===== config.mk =====
export PLATFORM = ihp-sg13g2
export DESIGN_NAME = tap_delay_line
export DESIGN_NICKNAME = d
export VERILOG_FILES = /design/src/rtl/tap_delay_line.sv
export SDC_FILE = /design/constraint.sdc
export NUM_CORES = 1
export LEC_CHECK = 0
export ABC_AREA = 1
export BUFFER_PORTS_ARGS = -buffer_cell sg13g2_buf_4
export CORE_ASPECT_RATIO = 0.8
export CORE_MARGIN = 17
export CORE_UTILIZATION = 30
export DETAILED_ROUTE_END_ITERATION = 8
export HOLD_SLACK_MARGIN = 0.08
export PLACE_DENSITY = 0.59
export SETUP_SLACK_MARGIN = 0.2
export SLEW_MARGIN = 20
export SYNTH_ARGS = -nofsm -noshare
export SYNTH_HDL_FRONTEND = slang
export SYNTH_SLANG_ARGS = --single-unit
export TNS_END_PERCENT = 100

===== constraint.sdc =====
create_clock -name clk -period 0.9 [get_ports clk]
set_input_delay 0.045 -clock clk [delete_from_list [all_inputs] [get_ports clk]]
set_output_delay 0.045 -clock clk [all_outputs]
set_load 0.01 [all_outputs]

===== src/rtl/tap_delay_line.sv =====
// -----------------------------------------------------------------------------
// tap_delay_line
//
// Purpose:
//   WIDTH-bit, DEPTH-stage delay line with a runtime-selectable output tap.
//   Stages advance together when en=1 and hold when en=0. A valid bit travels
//   with every data word, so bubbles (d_valid=0) occupy slots like real data.
//   The tap select picks a delay of 0..DEPTH cycles. sel=0 is a combinational
//   bypass of d/d_valid. Select values above DEPTH are clamped to DEPTH.
//
// Parameters:
//   WIDTH  data width in bits (>=1)
//   DEPTH  number of register stages (>=1). This is the maximum delay.
//   SEL_W  tap-select / occupancy width. It is derived from DEPTH and must be
//          left at its default value.
//
// Ports:
//   clk        in   rising-edge clock
//   reset      in   synchronous active-high reset. Clears all stages and
//                   valids, and takes priority over en.
//   en         in   shift enable. All stages advance only when en=1.
//   d          in   WIDTH   data in
//   d_valid    in   qualifier for d. It is shifted alongside the data.
//   sel        in   SEL_W   tap select. 0 = bypass, k = output of stage k-1.
//   q          out  WIDTH   selected tap data
//   q_valid    out  valid bit of the selected tap
//   primed     out  all DEPTH stage valid bits are set
//   occupancy  out  SEL_W   number of stages holding a valid word (0..DEPTH)
//
// Build option:
//   TAP_DELAY_LINE_OUT_REG_EN
//     Defined:   q/q_valid are registered after the tap mux. The output
//                register loads every cycle regardless of en, so total latency
//                is sel+1. Reset clears the output register. primed and
//                occupancy stay combinational from the stage valids.
//     Undefined: the tap mux drives q/q_valid directly.
// -----------------------------------------------------------------------------
module tap_delay_line #(
  parameter int WIDTH = 8,
  parameter int DEPTH = 3,
  parameter int SEL_W = $clog2(DEPTH + 1)
) (
  input  logic             clk,
  input  logic             reset,
  input  logic             en,
  input  logic [WIDTH-1:0] d,
  input  logic             d_valid,
  input  logic [SEL_W-1:0] sel,
  output logic [WIDTH-1:0] q,
  output logic             q_valid,
  output logic             primed,
  output logic [SEL_W-1:0] occupancy
);

  // Largest legal tap index. It is also the occupancy value that means "full".
  localparam logic [SEL_W-1:0] MAX_TAP = SEL_W'(DEPTH);

  // ---------------------------------------------------------------------------
  // Stage storage
  // ---------------------------------------------------------------------------
  logic [WIDTH-1:0] r_stage [DEPTH];
  logic [DEPTH-1:0] r_vld;

  // Shift inputs for each stage. Stage 0 takes the port; every later stage
  // takes its predecessor.
  logic [WIDTH-1:0] w_stage_in [DEPTH];
  logic [DEPTH-1:0] w_vld_in;

  genvar gi;
  generate
    for (gi = 0; gi < DEPTH; gi++) begin : g_shift_in
      if (gi == 0) begin : g_head
        assign w_stage_in[gi] = d;
        assign w_vld_in[gi]   = d_valid;
      end else begin : g_body
        assign w_stage_in[gi] = r_stage[gi-1];
        assign w_vld_in[gi]   = r_vld[gi-1];
      end
    end
  endgenerate

  // All stages move in lockstep. Data shifts even when d_valid=0, so a bubble
  // keeps its place in the stream. Reset overrides en.
  always_ff @(posedge clk) begin
    if (reset) begin
      for (int i = 0; i < DEPTH; i++) begin
        r_stage[i] <= '0;
      end
      r_vld <= '0;
    end else if (en) begin
      for (int i = 0; i < DEPTH; i++) begin
        r_stage[i] <= w_stage_in[i];
      end
      r_vld <= w_vld_in;
    end
  end

  // ---------------------------------------------------------------------------
  // Tap mux
  // ---------------------------------------------------------------------------
  // Tap 0 is the live input. Tap k (1..DEPTH) is the output of stage k-1.
  // The table has DEPTH+1 entries, so a SEL_W-bit index addresses it exactly.
  logic [WIDTH-1:0] w_tap_data [DEPTH+1];
  logic [DEPTH:0]   w_tap_vld;

  assign w_tap_data[0] = d;
  assign w_tap_vld[0]  = d_valid;

  generate
    for (gi = 0; gi < DEPTH; gi++) begin : g_taps
      assign w_tap_data[gi+1] = r_stage[gi];
      assign w_tap_vld[gi+1]  = r_vld[gi];
    end
  endgenerate

  // When DEPTH+1 is not a power of two, sel can encode taps that do not
  // exist. Clamping them to the deepest tap keeps the index in range, so no
  // X can leak from an out-of-range array read.
  logic [SEL_W-1:0] w_sel_clamp;
  logic [WIDTH-1:0] w_mux_data;
  logic             w_mux_vld;

  assign w_sel_clamp = (sel > MAX_TAP) ? MAX_TAP : sel;
  assign w_mux_data  = w_tap_data[w_sel_clamp];
  assign w_mux_vld   = w_tap_vld[w_sel_clamp];

  // ---------------------------------------------------------------------------
  // Occupancy / primed
  // ---------------------------------------------------------------------------
  // Prefix-sum chain over the stage valids. w_cnt[k] counts the valids in
  // stages 0..k-1, so w_cnt[DEPTH] is the full popcount.
  logic [SEL_W-1:0] w_cnt [DEPTH+1];

  assign w_cnt[0] = '0;

  generate
    for (gi = 0; gi < DEPTH; gi++) begin : g_popcount
      assign w_cnt[gi+1] = w_cnt[gi] + SEL_W'(r_vld[gi]);
    end
  endgenerate

  assign occupancy = w_cnt[DEPTH];
  assign primed    = (w_cnt[DEPTH] == MAX_TAP);

  // ---------------------------------------------------------------------------
  // Output stage
  // ---------------------------------------------------------------------------
`ifdef TAP_DELAY_LINE_OUT_REG_EN
  // The output register is free-running and ignores en. Whatever the mux
  // shows this cycle, including a live bypass, appears on q next cycle.
  logic [WIDTH-1:0] r_q;
  logic             r_q_valid;

  always_ff @(posedge clk) begin
    if (reset) begin
      r_q       <= '0;
      r_q_valid <= 1'b0;
    end else begin
      r_q       <= w_mux_data;
      r_q_valid <= w_mux_vld;
    end
  end

  assign q       = r_q;
  assign q_valid = r_q_valid;
`else
  assign q       = w_mux_data;
  assign q_valid = w_mux_vld;
`endif

endmodule


# After elaboration in Yosys (flattened, before gate mapping)
# Memory sizes are Yosys's and may differ from the RTL's.
# Cells that the tools add are included.
[word_totals]
reg_bits = 3
mem_bits_rw = 24
input_bits = 14
out_inout_bits = 12
elab_cells = 24
n_memories = 1
[mem_list]
columns = ["memory", "depth", "width", "read_ports", "rd_clocked_by_memory_dff", "write_ports", "line_no", "text"]
rows = [
  ["r_stage", 3, 8, 3, 0, 3, "61", "logic [WIDTH-1:0] r_stage [DEPTH];"],
]
[classes]
addsub = 2
order_cmp = 2
eq_ne = 1
mux = 13
bitwise = 4
[op_table]
columns = ["operator", "count"]
rows = [
  ["8-bit two-way mux", 5],
  ["8-bit binary-select mux with 2-bit select", 1],
  ["1-bit two-way mux", 6],
  ["3-bit greater-or-equal comparator, second input constant", 1],
  ["2-bit by 3-bit < comparator with 1-bit output, second input constant", 1],
  ["2-bit inverter with 3-bit output", 1],
  ["1-bit bitwise OR", 3],
  ["1-bit by 1-bit adder with 2-bit output", 1],
  ["2-bit by 1-bit adder with 2-bit output", 1],
  ["1-bit binary-select mux with 2-bit select", 1],
  ["2-bit == test, second input constant", 1],
]

# Depth between registers and ports, before layout
# Gate-level depths: netlist of run 1.
[logic_depth]
depth_word = 4
mapped_depth = 6

# Least setup slack after synthesis of run 1
# Ideal clock, no wire load.
[synth_path]
path_kind = "input-to-reg"
startpoint = "in en"
endpoint = "reg r_vld[0]"
setup_time_ns = 0.127
t_arrival_ns = 0.392
required_ns = 0.773
path_slack_ns = 0.381
cell_stages = 4
cell_sequence = "nor2_2 -> buf_8 -> nand2_1 -> o21ai_1"
[synth_lines]
columns = ["item", "line_no", "text"]
rows = [
  ["start, declared", "45", "input logic en,"],
  ["end signal, assigned", "94", "r_vld <= w_vld_in;"],
  ["end, declared", "62", "logic [DEPTH-1:0] r_vld;"],
]

# Final worst setup path of run 1
[layout_path]
startpoint = "reg r_vld[0]"
endpoint = "out occupancy[1]"
[layout_via]
elab_chain_len = 2
[layout_rtl]
columns = ["item", "line_no", "text"]
rows = [
  ["1-bit by 1-bit adder with 2-bit output", "138", "assign w_cnt[gi+1] = w_cnt[gi] + SEL_W'(r_vld[gi]);"],
  ["2-bit by 1-bit adder with 2-bit output", "138", ""],
  ["end, declared", "52", "output logic [SEL_W-1:0] occupancy"],
]
# No other way between the ends.

==> impl_metrics.csv, run 1 <==
group,metric,value,unit
run_status,status,"finished clean",
timing,setup_viol,0,
synth,ys_types,14,
place,port_buffers,25,
floorplanning,die_area,0.01713,sq mm
place,place_congestion,0.4643,
setup_path,start_kind,"flop",
setup_path,cp_max_fo,5,
floorplanning,start_util,31.39,%
timing,clock_skew,3.590,ps
synth,yosysSeqAreaShare,47.12,%
clock_network,cts_max_level,2,
power,cellLeakagePower,0.3273,uW
setup_path,cp-end-kind,"output pin",
synth,yosysWarnings,1,
synth,synth_compound_area_share,9.050,%
floorplanning,well_tap_count,0,
power,power.density,629.9,mW/mm^2
layout,post-route-util,44.28,%
drt,drt_iter0_drc,49,
clock_network,cts_tree,"done",
layout,layout_commonest_cell,"nand2_1",
clock_network,max-clock-path-buffers,2,
synth,ys_ff_latch,27,
global_routing,antenna_found_initial,0,
timing,rsz0062_at_grt,"true",
timing,worst_pin_slew,208.4,ps
global_routing,grt_max_degree,9,
floorplanning,core,0.008941,sq mm
power,p_int,2056,uW
floorplanning,rows,22,
power,irDropWorstVdd,5410,uV
synth,synth_comb_area_leader,"simple AND/OR/NAND/NOR gates",
place,dpl_worst_slack,149.0,ps
clock_network,cts.sinks,27,
clock_network,clkLatencyLatePin,190,ps
power,p_comb_share,13.4,%
timing,hold_viol_final,0,
floorplanning,ios,26,
timing,fmax,1289,MHz
clock_network,numCtsBuffers,5,
floorplanning,die_w,142.1,microns
setup_path,path_class,"flop to output pin",
layout,area_growth,41.05,%
setup_path,critPathRequiredTime,850,ps
synth,netlist_area,0.002807,sq mm
power,pwr-share-clk,18.7,%
power,switching_share,17.55,%
drt,via_count,1400,
timing,tns,0,ps
synth,synth.mux.area_fraction,0,%
place,place_hpwl,3579,microns
layout,drive_above_1_share,35.37,%
clock_network,clk_transition_reported_paths,50,ps
global_routing,track_usage,4.325,%
drt,wl,5191,microns
drt,wl_per_cell,16.69,microns
power,seq_power_share,68.0,%
synth,synthXorXnorAreaFrac,0.5171,%
global_routing,grt_pass1_wl,8532,microns
synth,synth_area_per_cell,13.18,sq um
timing,worst_slack,124.2,ps
setup_path,cp.arrival,730,ps
clock_network,clockRootBuffer,"buf_4",
timing,min_period_over_period,86.20,%
drt,vias_per_cell,4.502,
power,p_sw,437.8,uW
flow_run,max-cap-violations,0,
timing,slew_headroom,91.69,%
global_routing,grt.overflow.total,0,
min_path,min_path_type,"input pin to flop",
timing,slew_violations,0,
layout,final_cell_mix,"nand2_1 (49), buf_1 (38), nor2_2 (29)",
timing,drv_fanout,0,
drt,drc,0,
drt,detail-route-antenna-nets,0,
layout,diodes,0,
synth,netlist_instances,213,
timing,min_period,775.8,ps
floorplanning,die_y,120.5,microns
synth,synth-simple-area-share,30.25,%
global_routing,grt_pass1_vias,1485,
drt,drt_pass1_iterations,4,
layout,layout.nets,326,
## registers in the layout, indices dropped and copies added (netlist names)
name,flops
r_stage,24
r_vld,3
## cells in the mapped netlist
cell / count / area share (%)
buf_2: 1 / 0.32
buf_4: 3 / 1.6
buf_8: 6 / 5.0
dfrbpq_1: 27 / 47
inv_1: 29 / 5.6
inv_2: 1 / 0.26
nand2_1: 67 / 17
nand2b_1: 1 / 0.32
nand3_1: 1 / 0.32
nor2_1: 46 / 12
nor2_2: 1 / 0.39
o21ai_1: 28 / 9.0
tiehi: 1 / 0.26
xnor2_1: 1 / 0.52
## path summary, 6_finish.rpt
path                                        to  slack, ps      startpoint  depth (start not counted)
worst max-delay path              occupancy[1]        120        r_vld[0]                          5
worst min-delay path            r_stage[0][11]        110           reset                          4
worst max register to register        r_vld[1]        130        r_vld[0]                          7
worst min register to register  r_stage[0][10]        300  r_stage[0][10]                          2
## power groups by stage
stage | sequential (uW) | clock, uW | combinational, uW
5_1_grt | 1700 | 529 | 373
4_1_cts | 1690 | 484 | 305
6_report | 1700 | 465 | 333
3_3_place_gp | 1710 | 0 | 242
3_5_place_dp | 1710 | 0 | 242
2_1_floorplan | 1700 | 0 | 160
## layer usage
| metal | GRT usage (%) | wire length (microns) | up-vias |
|---|---|---|---|
| Metal3 | 7.355 | 2240 | 9 |
| Metal1 | - | - | 830 |
| Metal2 | 10.26 | 2872 | 561 |
| Metal5 | 0 | 0 | - |
| Metal4 | 0 | 78 | 0 |
## stage by stage
stage / instances / hold WS [ps] / instance area [sq um] / power [uW]
3_3_place_gp: 269 / 242.2 / 3277 / 1949
5_1_grt: 311 / 108.8 / 3959 / 2598
3_5_place_dp: 269 / 240.5 / 3277 / 1950
4_1_cts: 303 / 106.3 / 3769 / 2478
6_report: 311 / 113.3 / 3959 / 2494
2_1_floorplan: 239 / 167.1 / 2996 / 1862
## critical path, cell delays in order (launching register included)
cell	delay (ps)
dfrbpq_2	220
inv_2	40
nand2_2	40
inv_2	20
o21ai_1	90
buf_4	120
## timing repair
| action | 4_1_cts | 5_1_grt |
|---|---|---|
| hold buffers | 9 | 0 |
| gates cloned | 0 | 0 |
| setup buffers | 19 | 8 |
| resized for setup | 42 | 39 |
| endpoints found under the setup margin | 12 | 13 |
| pin swaps | 12 | 8 |
| endpoints found under the hold margin | 9 | 0 |
## cell type report
type	instances	area, sq um
clock inverters	1	5.443
fillers	595	4982
multi-input cells	145	1285
tie cells	27	196.0
flip-flops and latches	27	1354
clock buffers	5	72.58
inverters	30	188.7
repair buffers	76	858.2
## cell families (layout without fill, tap and decap cells)
logic type                after synthesis  after routing
buffers and inverters                  40            112
AOI/OAI and AO/OA                      28             28
other                                   1             27
xor gates and xnor gates                1              1
DFF                                    27             27
and+or+nand+nor                       116            116
No activity file was read; power rests on OpenSTA's default activity.
==> run 2: changes to the inputs <==
--- a/config.mk
+++ b/config.mk
@@ -5,7 +5,7 @@
 export SDC_FILE = /design/constraint.sdc
 export NUM_CORES = 1
 export LEC_CHECK = 0
-export ABC_AREA = 1
+export ABC_AREA = 0
 export BUFFER_PORTS_ARGS = -buffer_cell sg13g2_buf_4
 export CORE_ASPECT_RATIO = 0.8
 export CORE_MARGIN = 17
==> impl_metrics.csv, run 2 <==
group,metric,value,unit
timing,rsz0062_at_grt,"true",
place,place_congestion,0.4693,
setup_path,slowest_delay,210,ps
timing,setup_viol,0,
clock_network,max-clock-path-buffers,2,
min_path,min_path_type,"input pin to flop",
floorplanning,die_y,121.2,microns
drt,vias_per_cell,4.978,
clock_network,numCtsBuffers,5,
layout,layout_commonest_cell,"buf_4",
floorplanning,rows,22,
floorplanning,die_area,0.01734,sq mm
clock_network,clockRootBuffer,"buf_4",
min_path,min_path_cells,3,
timing,tns,0,ps
global_routing,gr-max-usage-layer,"Metal2",
drt,detail-route-antenna-nets,0,
global_routing,track_usage,3.951,%
clock_network,cts.sinks,27,
setup_path,cp-end-kind,"output pin",
layout,diodes,0,
layout,largestRegisters,"r_stage (24), r_vld (3)",
drt,metal4WireLength,6,microns
layout,top_register,"r_stage",
place,place_inst,190,
setup_path,path_cells,"xnor2_1, xnor2_1, buf_4",
drt,via_count,1110,
synth,yosys.area.top_type,"dfrbpq_1",
floorplanning,ios,26,
setup_path,cp.arrival,730,ps
timing,slew_headroom,91.52,%
timing,slew_violations,0,
layout,area_growth,27.97,%
setup_path,cp_max_fo,4,
synth,post-synth-top-count-cell,"nand2_1",
timing,min_period,778.7,ps
global_routing,metal2_usage,9.056,%
layout,instances_no_fill,223,
global_routing,grt_pass1_vias,1294,
drt,wl_metal3,2143,microns
synth,synth_top_area_share,46.34,%
clock_network,cts_tree,"done",
place,port_buffers,25,
global_routing,antenna_found_initial,0,
setup_path,r2r_slack,320,ps
setup_path,cp_slowest_cell,"dfrbpq_2",
global_routing,gr-usage-metal4,0,%
floorplanning,start_util,31.64,%
floorplanning,well_tap_count,0,
setup_path,r2r_cells,3,
power,power.total,2464,uW
power,power.density,674.5,mW/mm^2
synth,yosysWarnings,1,
clock_network,cts_max_level,2,
drt,wl,4633,microns
global_routing,grt.overflow.total,0,
flow_run,max-cap-violations,0,
synth,synth_common_cells,"nand2_1 (29), dfrbpq_1 (27), nand2b_1 (27), a21oi_2 (23), mux4_1 (9)",
global_routing,use_metal3,6.971,%
synth,synth_area_per_cell,21.14,sq um
clock_network,clkLatencyLatePin,190,ps
layout,layout.nets,238,
synth,ys_ff_latch,27,
setup_path,path_class,"flop to output pin",
power,irDropWorstVdd,3948,uV
drt,metal2Wirelength,2483,microns
floorplanning,core,0.009021,sq mm
synth,synthTopCellsByArea,"dfrbpq_1 (46%), mux4_1 (12%), a21oi_2 (12%), nand2b_1 (8.6%), nand2_1 (7.4%)",
drt,drt_iter0_drc,63,
timing,min_period_over_period,86.52,%
setup_path,critPathRequiredTime,850,ps
drt,drt_pass1_iterations,4,
timing,drv_fanout,0,
synth,synthFlopType,"dfrbpq_1",
power,cellLeakagePower,0.3530,uW
setup_path,path_buf_inv,1,
setup_path,start_kind,"flop",
layout,largest_register_ff_count,24,
floorplanning,die_w,143.1,microns
layout,final_cell_mix,"buf_4 (32), nand2_1 (29), nand2b_1 (27), buf_1 (27), tiehi (27)",
drt,wl_per_cell,20.78,microns
synth,yosysSeqAreaShare,46.34,%
synth,netlist_instances,135,
drt,drc,0,
global_routing,grt_max_degree,9,
global_routing,grt_pass1_wl,7560,microns
setup_path,worst_path_most_repeated_cell,"xnor2_1",
synth,netlist_area,0.002854,sq mm
timing,fmax,1284,MHz
setup_path,crit_family,"XOR/XNOR gates",
layout,drive_above_1_share,34.53,%
clock_network,clk_transition_reported_paths,50,ps
timing,hold_viol_final,0,
timing,clock_skew,0.6373,ps
timing,worst_pin_slew,212.6,ps
synth,ys_types,14,
setup_path,crit_cells,3,
place,place_hpwl,3311,microns
run_status,status,"finished clean",
run 2: cell types whose count changed after synthesis, moves of 9 or more:
cell / previous run / this run
a21oi_2: 0 / 23
nand2_1: 67 / 29
inv_1: 29 / 0
nand2b_1: 1 / 27
nor2_1: 46 / 0
mux4_1: 0 / 9
o21ai_1: 28 / 1
run 2: final timing paths:
kind / startpoint / to
worst min register to register: r_stage[0][20] / r_stage[0][20]
worst min-delay path: en / r_stage[0][11]
worst max-delay path: r_vld[2] / occupancy[0]
worst max register to register: r_vld[1] / r_vld[1]
run 2: cell families (layout without fill, tap and decap cells):
| kind of cell | count (synthesis) | count (layout) | synth area share, % |
|---|---|---|---|
| mux | 9 | 9 | 12.02 |
| other cells | 1 | 27 | 0.2543 |
| compound gates | 28 | 28 | 13.29 |
| xor+xnor | 2 | 2 | 1.017 |
| buf+inv | 11 | 73 | 10.68 |
| simple gates | 57 | 57 | 16.40 |
| flops | 27 | 27 | 46.34 |
run 2: metrics by stage:
step / util (%) / setup slack (ps) / hold WS, ps / instance area (sq um)
floorplan: - / 397.4 / 158.8 / 3043
global placement: 35.94 / 213.3 / 221.3 / 3242
detailed placement: 35.94 / 212.8 / 222.1 / 3242
CTS: 40.21 / 105.5 / 98.43 / 3627
global route: 40.49 / 46.22 / 112.7 / 3652
finish: 40.49 / 121.3 / 103.0 / 3652
run 2: layer usage:
metal   vias up  share of wire (%)
Metal1      638                  -
Metal2      470                 54
Metal3        2                 46
Metal4        0               0.13
Metal5        -                  0
run 2: area by class of cell:
type	count	area (sq um)
fill	580	5369
sequential	27	1359
multi-input combinational	96	1219
timing repair buffer	67	800.2
tie	27	196.0
clock buffer	5	72.58
clock inverter	1	5.443
run 2: worst register-to-register path, delay by kind of cell (launching register included):
kind	cells	stage delay, ps
AND/OR/NAND/NOR	1	70
AO/OA/AOI/OAI	1	70
buffers and inverters	1	100
flip-flops	1	220
run 2: what timing repair did:
item,CTS,global route
hold endpoints to repair,14,0
pin swaps,3,2
setup buffers,14,2
hold buffers,11,0
resized for setup,14,6
endpoints found under the setup margin,12,12
run 2: where the power goes:
part / switching [uW] / internal, uW / total [uW]
Sequential: 16.0 / 1670 / 1690
Combinational: 121 / 185 / 306
Clock: 258 / 209 / 468
==> run 3: changes to the inputs <==
--- a/config.mk
+++ b/config.mk
@@ -12,7 +12,7 @@
 export CORE_UTILIZATION = 30
 export DETAILED_ROUTE_END_ITERATION = 8
 export HOLD_SLACK_MARGIN = 0.08
-export PLACE_DENSITY = 0.59
+export PLACE_DENSITY = 0.47
 export SETUP_SLACK_MARGIN = 0.2
 export SLEW_MARGIN = 20
 export SYNTH_ARGS = -nofsm -noshare
==> impl_metrics.csv, run 3 (synthesized netlist as in run 2, its figures left out) <==
group,metric,value,unit
floorplanning,die_area,0.01734,sq mm
run_status,status,"finished clean",
global_routing,antenna_found_initial,0,
timing,tns,0,ps
clock_network,clkLatencyLatePin,200,ps
place,dpl_worst_slack,194.1,ps
setup_path,critPathRequiredTime,850,ps
drt,vias_per_cell,5.293,
clock_network,cts_tree,"done",
global_routing,grt_max_degree,9,
layout,final_cell_mix,"buf_1 (31), buf_4 (30), nand2_1 (29)",
floorplanning,die_w,143.1,microns
power,seq_power_share,68.3,%
global_routing,grt.overflow.total,0,
drt,metal4WireLength,59,microns
setup_path,start_kind,"flop",
timing,rsz0062_at_grt,"true",
layout,layout_commonest_cell,"buf_1",
place,place_area,0.003244,sq mm
power,switching_share,16.52,%
flow_run,max-cap-violations,0,
layout,largestRegisters,"r_stage (24), r_vld (3)",
floorplanning,well_tap_count,0,
layout,post-route-util,40.35,%
floorplanning,ios,26,
power,p_comb_share,12.5,%
drt,wl,5006,microns
layout,fin_area,0.003640,sq mm
power,irDropWorstVdd,5893,uV
setup_path,path_class,"flop to output pin",
setup_path,cp-end-kind,"output pin",
layout,area_growth,27.53,%
drt,drt_iter0_drc,38,
timing,whs,95.97,ps
timing,hold_viol_final,0,
place,port_buffers,25,
drt,detail-route-antenna-nets,0,
layout,largest_register_ff_count,24,
drt,wl_per_cell,22.25,microns
power,cellLeakagePower,0.3563,uW
power,p_sw,408.5,uW
min_path,min_path_type,"input pin to flop",
floorplanning,die_y,121.2,microns
drt,metal2Wirelength,2848,microns
global_routing,grt_pass1_wl,8006,microns
timing,drv_fanout,0,
timing,min_period_over_period,88.33,%
clock_network,numCtsBuffers,5,
clock_network,cts.sinks,27,
clock_network,clk_transition_reported_paths,50,ps
timing,slew_violations,0,
global_routing,grt_pass1_vias,1241,
layout,top_register,"r_stage",
place,place_hpwl,3460,microns
clock_network,clockRootBuffer,"buf_4",
drt,via_count,1191,
floorplanning,rows,22,
timing,fmax,1258,MHz
layout,layout.nets,240,
global_routing,track_usage,4.246,%
floorplanning,start_util,31.64,%
layout,drive_above_1_share,32.44,%
clock_network,max-clock-path-buffers,2,
setup_path,cp.arrival,750,ps
power,p_int,2063,uW
timing,clock_skew,4.240,ps
power,power.density,679.3,mW/mm^2
timing,min_period,795.0,ps
clock_network,cts_max_level,2,
drt,drc,0,
setup_path,cp_max_fo,7,
timing,setup_viol,0,
timing,worst_slack,105.0,ps
drt,drt_pass1_iterations,4,
layout,diodes,0,
drt,wl_metal3,2098,microns
setup_path,r2r_cells,3,
timing,worst_pin_slew,232.0,ps
power,pwr-share-clk,19.2,%
timing,slew_headroom,90.75,%
place,place_congestion,0.4591,
min_path,min_path_cells,3,
floorplanning,core,0.009021,sq mm
run 3: changes by cell type in the layout (fill, tap and decap cells not counted):
cell and change:
buf_1 +4, buf_2 +1, buf_4 -2, dfrbpq_1 +3, dfrbpq_2 -3, dlygate4sd3_1 -1
run 3: what timing repair did:
item,4_1_cts,5_1_grt
endpoints found under the hold margin,11,0
setup buffers,12,5
gates resized for setup,15,2
endpoints found under the setup margin,12,12
hold buffers,10,0
pin swaps,3,0
run 3: path summary, 6_finish.rpt:
kind | from | to | slack (ps)
min | en | r_stage[0][2] | 100
min reg2reg | r_stage[0][6] | r_stage[0][14] | 320
max reg2reg | r_vld[0] | r_vld[0] | 330
max | r_vld[0] | occupancy[0] | 110
run 3: metrics by stage:
step           cells  power, uW
4_1_cts          220       2492
3_5_place_dp     192       1974
2_1_floorplan    161       1911
5_1_grt          225       2574
3_3_place_gp     192       1970
6_report         225       2472
run 3: area by class of cell:
cell class / count / area [sq um]
flip-flops and latches: 27 / 1354
tie cells: 27 / 196.0
clock buffers: 5 / 72.58
repair buffers: 69 / 792.9
clock inverters: 1 / 5.443
fillers: 569 / 5382
multi-input cells: 96 / 1219
run 3: per-layer routing:
metal	global-route usage [%]	up-vias	share of wire (%)
Metal2	11.01	540	57
Metal4	0	0	1.2
Metal3	6.515	10	42
Metal5	0	-	0
Metal1	-	641	-
run 3: power groups by stage:
stage               registers [uW]  clock network (uW)  logic [uW]
floorplan                     1700                   0         212
global route                  1690                 550         337
detailed placement            1700                   0         269
finish                        1690                 475         309
global placement              1700                   0         266
CTS                           1690                 501         305
run 3: critical path, cell delays in order (launching register included):
cell and delay [ps]:
dfrbpq_2 230, xnor2_1 110, xnor2_1 110, buf_4 110
